File: src/rtl/qarctan_arbiter_pkg.sv
// qarctan_arbiter_pkg: shared radio types and defaults for the arbitrated arctan core.
package qarctan_arbiter_pkg;
  localparam int DATA_SIZE_DEF = 32;
  localparam int NUM_REQ_DEF = 2;
  localparam int ANGLE_FRAC = 10;
  typedef enum logic [1:0] {IDLE, ISSUE, WAIT, DELIVER} arb_state_t;
  typedef enum logic [1:0] {C_IDLE, C_DIV, C_ANGLE} core_state_t;
endpackage

File: src/rtl/qarctan_arbiter_qarctan.sv
// qarctan: quadrant arctan approximation in Q10 radians with an iterative restoring divider.
module qarctan
  import qarctan_arbiter_pkg::*;
#(
  parameter int DATA_SIZE = DATA_SIZE_DEF
) (
  input  logic                        clock,
  input  logic                        reset,
  input  logic                        start_signal,
  input  logic signed [DATA_SIZE-1:0] real_,
  input  logic signed [DATA_SIZE-1:0] imag,
  output logic                        done_signal,
  output logic signed [DATA_SIZE-1:0] data_out
);
  localparam logic signed [DATA_SIZE-1:0] QUAD_ONE = 804;
  localparam logic signed [DATA_SIZE-1:0] QUAD_THREE = 2412;
  localparam int CW = $clog2(DATA_SIZE + 1);
  core_state_t state, state_nx;
  logic [DATA_SIZE-1:0] rem, quo, den, mag;
  logic [DATA_SIZE:0] rem_sh, rem_sub;
  logic [CW-1:0] cnt;
  logic neg;
  logic signed [DATA_SIZE-1:0] abs_y, num, den_c, q, angle;
  logic signed [DATA_SIZE+ANGLE_FRAC-1:0] prod;
  // A zero vector is nudged to (0,1) so the divisor is never zero.
  always_comb begin
    abs_y = (real_ == '0 && imag == '0) ? DATA_SIZE'(1) : (imag[DATA_SIZE-1] ? -imag : imag);
    num = real_[DATA_SIZE-1] ? real_ + abs_y : real_ - abs_y;
    den_c = real_[DATA_SIZE-1] ? abs_y - real_ : real_ + abs_y;
    mag = num[DATA_SIZE-1] ? -num : num;
    rem_sh = {rem, quo[DATA_SIZE-1]};
    rem_sub = rem_sh - {1'b0, den};
    q = neg ? -$signed(quo) : $signed(quo);
    prod = q * QUAD_ONE;
    angle = (real_[DATA_SIZE-1] ? QUAD_THREE : QUAD_ONE) - DATA_SIZE'(prod >>> ANGLE_FRAC);
    state_nx = state == C_IDLE ? (start_signal ? C_DIV : C_IDLE) :
               state == C_DIV ? (cnt == CW'(DATA_SIZE - 1) ? C_ANGLE : C_DIV) : C_IDLE;
  end
  always_ff @(posedge clock or posedge reset)
    if (reset) begin
      state <= C_IDLE;
      rem <= '0;
      quo <= '0;
      den <= '0;
      neg <= 1'b0;
      cnt <= '0;
      done_signal <= 1'b0;
      data_out <= '0;
    end else begin
      state <= state_nx;
      done_signal <= state == C_ANGLE;
      if (state == C_IDLE && start_signal) begin
        rem <= '0;
        quo <= mag << ANGLE_FRAC;
        den <= den_c;
        neg <= num[DATA_SIZE-1];
        cnt <= '0;
      end
      if (state == C_DIV) begin
        rem <= rem_sub[DATA_SIZE] ? rem_sh[DATA_SIZE-1:0] : rem_sub[DATA_SIZE-1:0];
        quo <= {quo[DATA_SIZE-2:0], ~rem_sub[DATA_SIZE]};
        cnt <= cnt + 1'b1;
      end
      if (state == C_ANGLE) data_out <= imag[DATA_SIZE-1] ? -angle : angle;
    end
endmodule

File: src/rtl/qarctan_arbiter.sv
// qarctan_arbiter: round-robin sharing of one qarctan core between two requesters.
module qarctan_arbiter
  import qarctan_arbiter_pkg::*;
#(
  parameter int DATA_SIZE = DATA_SIZE_DEF,
  parameter int NUM_REQ = NUM_REQ_DEF
) (
  input  logic                               clock,
  input  logic                               reset,
  input  logic [NUM_REQ-1:0]                 in_valid,
  output logic [NUM_REQ-1:0]                 in_ready,
  input  logic [NUM_REQ-1:0][DATA_SIZE-1:0]  in_real,
  input  logic [NUM_REQ-1:0][DATA_SIZE-1:0]  in_imag,
  output logic [NUM_REQ-1:0]                 out_valid,
  input  logic [NUM_REQ-1:0]                 out_ready,
  output logic [DATA_SIZE-1:0]               out_data,
  output logic                               busy
);
  arb_state_t state, state_nx;
  logic last_grant, grant, pick, done;
  logic [DATA_SIZE-1:0] op_real, op_imag, result_reg, core_data;
  always_comb begin
    pick = &in_valid ? ~last_grant : in_valid[1];
    in_ready = (state == IDLE && |in_valid && !reset) ? NUM_REQ'(1) << pick : '0;
    out_valid = state == DELIVER ? NUM_REQ'(1) << grant : '0;
    out_data = state == DELIVER ? result_reg : '0;
    busy = state != IDLE;
    state_nx = state == IDLE ? (|in_valid ? ISSUE : IDLE) :
               state == ISSUE ? WAIT :
               state == WAIT ? (done ? DELIVER : WAIT) :
               (out_ready[grant] ? IDLE : DELIVER);
  end
  always_ff @(posedge clock or posedge reset)
    if (reset) begin
      state <= IDLE;
      last_grant <= 1'b1;
      grant <= 1'b0;
      op_real <= '0;
      op_imag <= '0;
      result_reg <= '0;
    end else begin
      state <= state_nx;
      if (state == IDLE && |in_valid) begin
        grant <= pick;
        op_real <= in_real[pick];
        op_imag <= in_imag[pick];
      end
      if (state == WAIT && done) result_reg <= core_data;
      if (state == DELIVER && out_ready[grant]) last_grant <= grant;
    end
  // Operands stay latched until the next accept, so the core may resample them.
  qarctan #(.DATA_SIZE(DATA_SIZE)) u_core (
    .clock(clock),
    .reset(reset),
    .start_signal(state == ISSUE),
    .real_(op_real),
    .imag(op_imag),
    .done_signal(done),
    .data_out(core_data)
  );
endmodule

File: config.mk
export PLATFORM = ihp-sg13g2
export DESIGN_NAME = qarctan_arbiter
export DESIGN_NICKNAME = d
export VERILOG_FILES = /design/src/rtl/qarctan_arbiter_pkg.sv /design/src/rtl/qarctan_arbiter_qarctan.sv /design/src/rtl/qarctan_arbiter.sv
export SDC_FILE = /design/constraint.sdc
export NUM_CORES = 1
export LEC_CHECK = 0
export BUFFER_PORTS_ARGS = -buffer_cell sg13g2_buf_2
export CAP_MARGIN = 20
export CELL_PAD_IN_SITES_DETAIL_PLACEMENT = 0
export CELL_PAD_IN_SITES_GLOBAL_PLACEMENT = 2
export CORE_MARGIN = 35
export CORE_UTILIZATION = 40
export CTS_CLUSTER_SIZE = 5
export DETAILED_ROUTE_END_ITERATION = 7
export PLACE_DENSITY_LB_ADDON = 0.1
export SKIP_LAST_GASP = 1
export SLEW_MARGIN = 20
export SYNTH_ARGS = -nofsm -noshare
export SYNTH_HDL_FRONTEND = slang
export SYNTH_HIERARCHICAL = 1
export SYNTH_SLANG_ARGS = --single-unit
File: constraint.sdc
create_clock -name clock -period 14.4 [get_ports clock]
set_input_delay 2.88 -clock clock [delete_from_list [all_inputs] [get_ports clock]]
set_output_delay 2.88 -clock clock [all_outputs]
set_load 0.01 [all_outputs]
* Word-level counts from Yosys, hierarchy flattened
Index checks and enable logic that the tools add are counted.
Cells by class: add/subtract/negate cells 10, multipliers 1, $lt $le $gt $ge 2, equal/unequal tests 6, shifts and indexed selects 2, mux-type cells 35, bitwise logic cells 2, reduce and logical (&&, ||, !) cells 15
Operator list (number):
- $mux W32 | 16
- $neg A32 Y32 | 3
- $sub A32 B32 Y32 | 3
- $logic_not A32 Y1 | 2
- $mul A32 B9 Y40 const B | 1
- $sub A33 B32 Y33 | 1
- $add A32 B32 Y32 | 1
- $mux W22 | 1
- $neg A22 Y22 | 1
- $mux W2 | 9
- $mux W12 | 1
- $mux W6 | 2
- $add A6 B1 Y6 const B | 1
- $eq A2 B2 Y1 const B | 3
- $eq A6 B5 Y1 const B | 1
- $logic_and A1 B1 Y1 | 6
- $mux W1 | 6
- $eq A2 B1 Y1 const B | 2
- $logic_not A2 Y1 | 2
- $lt A1 B2 Y1 const B | 2
- $reduce_bool A2 Y1 | 2
- $shl A1 B1 Y2 const A | 2
- $not A1 Y1 | 2
- $reduce_and A2 Y1 | 1
- other kinds (2) | 2
Word-level totals: register bits 238, input port bits 134, output and inout bits 37, word-level logic and storage cells 87

* Longest topological paths before layout
Gate-level depths: netlist (run 1).
depth in word-level cells 9, mapped depth 41, gate-level depth less buffers 29

* By module
The synthesis (run 1) kept the hierarchy.
By module, submodules not included:
- qarctan | times used 1, cells each 3456, area each 39026.0 µm², sequential area each 6760.5 µm²
- qarctan_arbiter | times used 1, cells each 498, area each 8959.5 µm², sequential area each 4898.9 µm²

* Worst setup path after synthesis (run 1)
Ideal clock, no wire load.
path kind input -> output, from input reset, to output in_ready[0], arrival time 4.645 ns, data required time 11.520 ns, path slack 6.875 ns, cell stages on the path 2, path buffers 0, path through inv_1 > and2_1
Between the ends: cells in the longest elaborated chain, start to end 3
RTL lines:
- start: declaration | line qarctan_arbiter.sv:9 | input logic reset,
- $logic_not A1 Y1 (no line)
- $logic_and A1 B1 Y1 | line qarctan_arbiter.sv:24 | in_ready = (state == IDLE && |in_valid && !reset) ? NUM_REQ'(1) << pick : '0;
- $mux W2 | line qarctan_arbiter.sv:24
- end: declaration | line qarctan_arbiter.sv:11 | output logic [NUM_REQ-1:0] in_ready,
Every way passes these cells.

* Worst setup path after layout (run 1)
from input in_valid[1], to output in_ready[1]
Between the ends: cells in the longest elaborated chain, start to end 4, elaborated cells between the ends (all ways) 7, classes of those cells 1 x shift; 2 x mux; 4 x reduce/logical
RTL lines:
- start: declaration | line qarctan_arbiter.sv:10 | input logic [NUM_REQ-1:0] in_valid,
- $reduce_and A2 Y1 or $reduce_or A2 Y1 (tied branches) | line qarctan_arbiter.sv:23, qarctan_arbiter.sv:24
- $mux W1 or $logic_and A1 B1 Y1 (tied branches) | line qarctan_arbiter.sv:23, qarctan_arbiter.sv:24
- $shl A1 B1 Y2 or $logic_and A1 B1 Y1 (tied branches) | line qarctan_arbiter.sv:24
- $mux W2 * | line qarctan_arbiter.sv:24
Mark *: on every way between the ends. The rest lies on a longest branch, timed or not.

==> impl_metrics.json, run 1 <==
{
  "gp_congestion": 0.516,
  "cp-start-kind": "primary input",
  "dpl-instance-area_um2": 48000,
  "clock-sinks": 238,
  "worstPathArrival_ns": 3.59,
  "cts-root-buf": "buf_16",
  "reg2reg_depth": 31,
  "antenna_found_initial": 0,
  "maxCapViolCount": 0,
  "rr_endpoint": "u_core/data_out[29]",
  "io_buffers": 170,
  "layout_commonest_cell": "o21ai_1",
  "nWellTaps": 0,
  "r2r_start": "u_core/quo[2]",
  "dp_hpwl_mm": 100,
  "yosysSeqAreaShare_pct": 24.3,
  "cts_inserted_buffers": 57,
  "cts_buffer_depth": 3,
  "syn_to_final_growth_pct": 5.35,
  "ys_ff_latch": 238,
  "postSynthCellCount": 3954,
  "antenna_cells": 0,
  "fin_nets": 4168,
  "wl_mm": 121,
  "cts_setup_buffers": 0,
  "coreArea_um2": 118000,
  "tritoncts": "done",
  "ys_types": 38,
  "finalSetupTns_ns": 0,
  "drive_above_1_share_pct": 6.32,
  "dieArea_um2": 173000,
  "wl_per_cell_um": 29.9,
  "grt_pass1_vias": 26600,
  "rows": 90,
  "die_height_um": 416,
  "crit_type": "primary input to output port",
  "final-hold-violation-count": 0,
  "finalSetupViolCount": 0,
  "synth.top_cell.area_share_pct": 24.3,
  "avgSynthCellArea_um2": 12.1,
  "io_pins": 171,
  "cts_hold_buf": 0,
  "status": "finished, final reports clean",
  "grt_first_pass_wirelength_mm": 184,
  "die_width_um": 416,
  "startpoint": "in_valid[1]",
  "layout_setup_ws_ns": 7.93,
  "place_ws_ns": 7.92,
  "clk_latency_ns": 0.29,
  "yosys.area.top_type": "dfrbpq_1",
  "crit_required_ns": 11.52,
  "ctsResizeCount": 0,
  "fin_crit_sh_pct": 44.9,
  "hp-class": "register to register",
  "rsz0062_at_grt": "false",
  "cts_max_level": 3,
  "critPathCaptureType": "output port",
  "detail_route.first_pass.iterations": 5,
  "drc": 0,
  "mostFrequentLayoutCells": "474 x o21ai_1, 370 x nand2_1, 358 x xnor2_1, 339 x nor2_1, 311 x buf_1",
  "synth_fp_nets": 4088,
  "hp-start": "u_core/data_out[20]",
  "ff2ff_setup_slack_ns": 8.17,
  "drt_iter0_drc": 1578,
  "min_period_ns": 6.47,
  "overflow": 0,
  "postRouteAntennaNets": 0,
  "path_clk_slew_ns": 0.02,
  "grt_usage_pct": 8.80,
  "slew_viol_final": 0,
  "timing.fmax_mhz": 155,
  "finClkSkew_ns": 0.0130,
  "drv_fanout": 0,
  "drt-vias-per-instance": 6.65,
  "crit_fanout": 8,
  "grt_max_degree": 9,
  "tightest_slew_ns": 0.725,
  "relSlewSlack_pct": 71.1,
  "synth_area_um2": 48000,
  "synth_area_leaders": "dfrbpq_1 24%, xnor2_1 11%, o21ai_1 9.0%",
  "hold_depth": 2,
  "fin_area_um2": 50600,
  "yosysWarnings": 4,
  "vias": 26800,
  "start_util_pct": 40.8,
  "whs_endpoint": "u_core/data_out[20]"
}
per-stage QoR:
stage | hold WS [ns] | instances | util [%]
after floorplan | 0.262 | 3954 | -
after global placement | 0.280 | 3975 | 40.7
after detailed placement | 0.278 | 3975 | 40.7
after CTS | 0.283 | 4034 | 42.9
after global routing | 0.301 | 4034 | 42.9
final | 0.285 | 4034 | 42.9
synthesized netlist by cell type:
cell type / count
o21ai_1: 474
nand2_1: 370
xnor2_1: 358
buf_1: 352
nor2_1: 339
a21oi_1: 257
dfrbpq_1: 238
inv_1: 213
xor2_1: 116
nand3_1: 110
nor3_1: 107
a221oi_1: 106
and2_1: 105
nand2b_1: 101
a22oi_1: 95
mux2_1: 83
nand4_1: 83
buf_2: 74
nor2b_1: 72
a21o_1: 71
or2_1: 52
nor4_1: 39
nand3b_1: 26
or3_1: 23
buf_4: 22
and3_1: 17
buf_8: 12
nor4_2: 7
or4_1: 6
a21oi_2: 5
and4_1: 5
nand2_2: 3
nand2b_2: 3
nor2_2: 3
and3_2: 2
inv_2: 2
nor2b_2: 2
nor3_2: 1
cell type report:
| class | instances | area, um^2 |
|---|---|---|
| clock inverter | 2 | 10.9 |
| fill | 7555 | 67200 |
| clock buffer | 57 | 2590 |
| multi-input combinational | 3041 | 31300 |
| sequential | 238 | 11700 |
| inverter | 215 | 1170 |
| timing repair buffer | 481 | 3800 |
kinds of logic after synthesis:
family | after synthesis | synth area share [%]
mux | 83 | 3.14
compound gates | 1008 | 21.2
simple gates | 1476 | 26.6
xor+xnor | 474 | 14.3
flops | 238 | 24.3
buf+inv | 675 | 10.4
worst max-delay path by stage:
stage / cells past startpoint / slack, ns / end
detailed placement: 5 / 7.92 / in_ready[1]
CTS: 5 / 7.92 / in_ready[1]
global route: 29 / 7.48 / u_core/den[31]
floorplan: 2 / 6.87 / in_ready[0]
finish: 5 / 7.93 / in_ready[1]
global placement: 5 / 7.91 / in_ready[1]
layer usage:
metal | up-vias | routed length, um | track usage [%]
Metal5 | - | 16 | 0
Metal4 | 6 | 4190 | 0.125
Metal3 | 661 | 51000 | 13.5
Metal2 | 12500 | 65600 | 22.4
Metal1 | 13700 | - | -
worst max-delay path, stage by stage:
cell,delay [ns]
buf_2,0.09
buf_1,0.14
and3_2,0.22
and2_1,0.15
buf_2,0.11
Power of run 1 is left out: the tool's default activity adds up to more than one toggle a clock period on the data nets, which glitch-free logic cannot reach.
==> run 2, diff against run 1 <==
--- a/config.mk
+++ b/config.mk
@@ -10,7 +10,7 @@
 export CELL_PAD_IN_SITES_DETAIL_PLACEMENT = 0
 export CELL_PAD_IN_SITES_GLOBAL_PLACEMENT = 2
 export CORE_MARGIN = 35
-export CORE_UTILIZATION = 40
+export CORE_UTILIZATION = 36
 export CTS_CLUSTER_SIZE = 5
 export DETAILED_ROUTE_END_ITERATION = 7
 export PLACE_DENSITY_LB_ADDON = 0.1
==> constraint.sdc (replaced) <==
create_clock -name clock -period 5.6 [get_ports clock]
set_input_delay 1.12 -clock clock [delete_from_list [all_inputs] [get_ports clock]]
set_output_delay 1.12 -clock clock [all_outputs]
set_load 0.01 [all_outputs]
==> run 2 against run 1 <==
  * Via count up 1.5%
  * Wire length up 5.1%
  * Register-to-register slack worse by 7.7 ns
  * Critical path depth up 27
  * Clock skew about the same
  * Sequential share of layout area down 0.45 points
  * Utilization down 3.6 points
  * Worst hold slack worse by 0.0045 ns
==> impl_metrics.json, run 2 (same netlist as run 1, synthesis figures left out) <==
{
  "status": "finished, final reports clean",
  "fin_area_um2": 51600,
  "fin_nets": 4287,
  "io_buffers": 170,
  "final-hold-violation-count": 0,
  "gp_congestion": 0.516,
  "cp-start-kind": "register",
  "drive_above_1_share_pct": 6.86,
  "tightest_slew_ns": 0.504,
  "start_util_pct": 36.6,
  "critPathMostFrequentCell": "o21ai_1",
  "io_pins": 171,
  "hp-class": "register to register",
  "finClkSkew_ns": 0.0127,
  "die_height_um": 435,
  "clk_latency_ns": 0.29,
  "wl_mm": 127,
  "dp_hpwl_mm": 107,
  "clock-sinks": 238,
  "cts-root-buf": "buf_16",
  "finalSetupTns_ns": 0,
  "mostFrequentLayoutCells": "474 x o21ai_1, 408 x buf_1, 370 x nand2_1, 358 x xnor2_1, 339 x nor2_1",
  "slew_viol_final": 0,
  "grt_pass1_vias": 27000,
  "syn_to_final_growth_pct": 7.43,
  "antenna_cells": 0,
  "dr_wl_metal3_mm": 53.4,
  "overflow": 0,
  "r2r_start": "op_imag[2]",
  "maxCapViolCount": 0,
  "die_width_um": 435,
  "antenna_found_initial": 0,
  "drt-vias-per-instance": 6.56,
  "cts_buffer_depth": 3,
  "path_clk_slew_ns": 0.02,
  "timing.fmax_mhz": 195,
  "fin_crit_sh_pct": 91.5,
  "grt_max_degree": 9,
  "crit_type": "register to register",
  "min_period_ns": 5.13,
  "cpPeakStageDelay_ns": 0.39,
  "multiInputGateArea_um2": 31400,
  "rows": 95,
  "finalSetupViolCount": 0,
  "dpl-instance-area_um2": 48600,
  "crit_fanout": 8,
  "regArea_um2": 11700,
  "metal2Wirelength_mm": 70.0,
  "hold_depth": 2,
  "coreArea_um2": 131000,
  "drt_iter0_drc": 1539,
  "layout_commonest_cell": "o21ai_1",
  "vias": 27200,
  "busiest_layer": "Metal2",
  "grt_use_metal2_pct": 21.3,
  "critPathCaptureType": "register",
  "wl_per_cell_um": 30.6,
  "crit_required_ns": 5.75,
  "detail_route.first_pass.iterations": 5,
  "worstPathArrival_ns": 5.28,
  "tritoncts": "done",
  "startpoint": "op_imag[2]",
  "metal4_length_mm": 3.54,
  "grt_first_pass_wirelength_mm": 190,
  "drc": 0,
  "cts_inserted_buffers": 57,
  "postRouteAntennaNets": 0,
  "grt_usage_pct": 8.34,
  "cts_max_level": 3,
  "critPathSlowestCell": "nand4_1",
  "grt_util_metal3_pct": 12.9,
  "dieArea_um2": 189000,
  "relSlewSlack_pct": 79.9,
  "drv_fanout": 0,
  "rsz0062_at_grt": "true",
  "grt_use_metal4_pct": 0.0283,
  "fill_cells": 8684,
  "reg2reg_depth": 32,
  "nWellTaps": 0,
  "hp-start": "u_core/data_out[25]"
}
-- run 2: cell types whose count changed in the layout (fill, tap and decap cells not counted), sizes merged --
| cell | delta |
|---|---|
| inv | -1 |
| buf | +119 |
-- run 2: area by class of cell --
cell class	count	share of cell area, %
flip-flops and latches	238	22.6
clock inverters	1	0.0141
repair buffers	600	9.21
multi-input cells	3041	60.9
clock buffers	57	5.02
inverters	215	2.28
-- run 2: worst paths after layout --
| kind | to | slack [ns] |
|---|---|---|
| min in group asynchronous | u_core/den[30] | 1.27 |
| max in group asynchronous | op_imag[8] | 3.24 |
| max | u_core/quo[22] | 0.47 |
| max reg2reg | u_core/quo[22] | 0.47 |
| min reg2reg | u_core/data_out[25] | 0.28 |
| min | u_core/data_out[25] | 0.28 |
-- run 2: repair_timing --
action                                  4_1_cts  5_1_grt
hold buffers                                  0        0
gates resized for setup                       0       11
setup buffers                                 0       34
endpoints found under the setup margin        0       33
-- run 2: per-layer routing --
layer   vias to the layer above  part of all wire, %
Metal1                    13900                    -
Metal4                        4                  2.8
Metal3                      589                   42
Metal5                        -                0.022
Metal2                    12800                   55
-- run 2: critical path, delay by kind of cell, from the launching register on --
family | cells | cell delay (ns)
AO/OA/AOI/OAI | 12 | 1.43
XOR/XNOR | 4 | 0.62
buffers and inverters | 3 | 0.41
flip-flops | 1 | 0.27
AND/OR/NAND/NOR | 13 | 2.26
-- run 2: stage by stage --
stage / worst slack (ns) / instances / hold slack, ns / utilization [%]
3_3_place_gp: 0.178 / 4060 / 0.272 / 37.1
2_1_floorplan: 0.928 / 3954 / 0.262 / -
4_1_cts: 0.0976 / 4118 / 0.282 / 39.1
3_5_place_dp: 0.157 / 4060 / 0.275 / 37.1
6_report: 0.474 / 4152 / 0.280 / 39.4
5_1_grt: -0.0811 / 4152 / 0.294 / 39.4
Power of run 2 is left out for the same reason.
==> run 3, diff against run 2 <==
--- a/config.mk
+++ b/config.mk
@@ -6,13 +6,14 @@
 export NUM_CORES = 1
 export LEC_CHECK = 0
 export BUFFER_PORTS_ARGS = -buffer_cell sg13g2_buf_2
-export CAP_MARGIN = 20
+export CAP_MARGIN = 40
 export CELL_PAD_IN_SITES_DETAIL_PLACEMENT = 0
 export CELL_PAD_IN_SITES_GLOBAL_PLACEMENT = 2
 export CORE_MARGIN = 35
 export CORE_UTILIZATION = 36
 export CTS_CLUSTER_SIZE = 5
 export DETAILED_ROUTE_END_ITERATION = 7
+export MAX_ROUTING_LAYER = Metal4
 export PLACE_DENSITY_LB_ADDON = 0.1
 export SKIP_LAST_GASP = 1
 export SLEW_MARGIN = 20
==> run 3 against run 2 <==
  * Cell area is essentially flat
  * Utilization is essentially flat
  * Global-route usage grew 3.1 points
  * Critical path type unchanged
  * Highest routed layer is now Metal4
==> impl_metrics.json, run 3 (same netlist as run 1, synthesis figures left out) <==
{
  "die_width_um": 435,
  "reg2reg_depth": 30,
  "syn_to_final_growth_pct": 7.44,
  "fin_crit_sh_pct": 91.5,
  "endpoint": "u_core/data_out[30]",
  "cts_inserted_buffers": 57,
  "cts_buffer_depth": 3,
  "finClkSkew_ns": 0.0142,
  "clk_latency_ns": 0.29,
  "hp-class": "register to register",
  "r2r_start": "u_core/quo[0]",
  "slew_viol_final": 0,
  "final-hold-violation-count": 0,
  "postRouteAntennaNets": 0,
  "grt_pass1_vias": 27100,
  "grt_max_degree": 9,
  "cts_hold_buf": 0,
  "cp-start-kind": "register",
  "dieArea_um2": 189000,
  "drt-vias-per-instance": 6.57,
  "dr_wl_metal3_mm": 53.5,
  "clock-sinks": 238,
  "maxCapViolCount": 0,
  "detail_route.first_pass.iterations": 5,
  "cts-root-buf": "buf_16",
  "cpPeakStageDelay_ns": 0.31,
  "die_height_um": 435,
  "path_buf_inv": 5,
  "antenna_cells": 0,
  "layout_setup_ws_ns": 0.479,
  "startpoint": "u_core/quo[0]",
  "io_pins": 171,
  "mostFrequentLayoutCells": "474 x o21ai_1, 409 x buf_1, 370 x nand2_1, 358 x xnor2_1, 339 x nor2_1",
  "wl_mm": 127,
  "min_period_ns": 5.12,
  "worstPathArrival_ns": 5.28,
  "crit_type": "register to register",
  "crit_fanout": 8,
  "ff2ff_setup_slack_ns": 0.48,
  "tritoncts": "done",
  "highest_layer": "Metal4",
  "drv_fanout": 0,
  "antenna_found_initial": 0,
  "drive_above_1_share_pct": 6.86,
  "drc": 0,
  "rr_endpoint": "u_core/data_out[30]",
  "status": "finished, final reports clean",
  "fin_cells": 4153,
  "dp_hpwl_mm": 107,
  "tightest_slew_ns": 0.510,
  "overflow": 0,
  "timing.fmax_mhz": 195,
  "metal4_length_mm": 3.17,
  "drt_iter0_drc": 1398,
  "grt_usage_pct": 11.5,
  "fin_nets": 4288,
  "nWellTaps": 0,
  "gp_congestion": 0.639,
  "crit_family": "simple AND/OR/NAND/NOR gates",
  "start_util_pct": 36.6,
  "vias": 27300,
  "cts_max_level": 3,
  "final_core_util_pct": 39.4,
  "rsz0062_at_grt": "true",
  "relSlewSlack_pct": 79.7,
  "critPathSlowestCell": "nand4_1",
  "critPathCaptureType": "register",
  "fill_cells": 8687,
  "grt_first_pass_wirelength_mm": 190,
  "place_ws_ns": 0.157,
  "finalSetupViolCount": 0,
  "layout_commonest_cell": "o21ai_1",
  "io_buffers": 170,
  "path_clk_slew_ns": 0.02,
  "dp_cells": 4060,
  "wl_per_cell_um": 30.6,
  "path_depth": 30,
  "metal2Wirelength_mm": 70.5,
  "rows": 95,
  "crit_required_ns": 5.75,
  "coreArea_um2": 131000,
  "hold_depth": 2
}
[run 3: through the flow]
step | hold slack (ns) | setup TNS [ns] | instance area, um^2
2_1_floorplan | 0.262 | 0 | 48000
3_3_place_gp | 0.272 | 0 | 48600
3_5_place_dp | 0.275 | 0 | 48600
4_1_cts | 0.282 | 0 | 51200
5_1_grt | 0.294 | -0.0967 | 51600
6_report | 0.280 | 0 | 51600
[run 3: tightest hold or removal path, stage by stage (launching register included)]
cell      delay [ns]
dfrbpq_1        0.17
nand2_1         0.04
o21ai_1         0.04
[run 3: timing repair]
action | in CTS | in global routing
endpoints found under the hold margin | 0 | 0
gates resized for setup | 0 | 11
setup buffers | 0 | 35
setup endpoints to repair | 0 | 33
[run 3: cell type report]
class	instances	area (um^2)	share of cell area, %
clock buffer	57	2590	5.01
clock inverter	1	7.26	0.0141
inverter	215	1170	2.28
multi-input combinational	3041	31400	60.9
sequential	238	11700	22.6
timing repair buffer	601	4760	9.22
[run 3: layer usage]
layer / global-route usage (%) / up-vias
Metal1: - / 13900
Metal2: 21.3 / 12800
Metal3: 12.8 / 558
Metal4: 0.0283 / 0
Metal5: - / -
[run 3: worst min-delay path by stage]
stage	start	end	slack (ns)
global route	u_core/data_out[30]	u_core/data_out[30]	0.29
global placement	u_core/data_out[25]	u_core/data_out[25]	0.27
detailed placement	u_core/data_out[25]	u_core/data_out[25]	0.28
CTS	u_core/data_out[25]	u_core/data_out[25]	0.28
finish	u_core/data_out[25]	u_core/data_out[25]	0.28
floorplan	u_core/data_out[30]	u_core/data_out[30]	0.26
Power of run 3 is left out for the same reason.
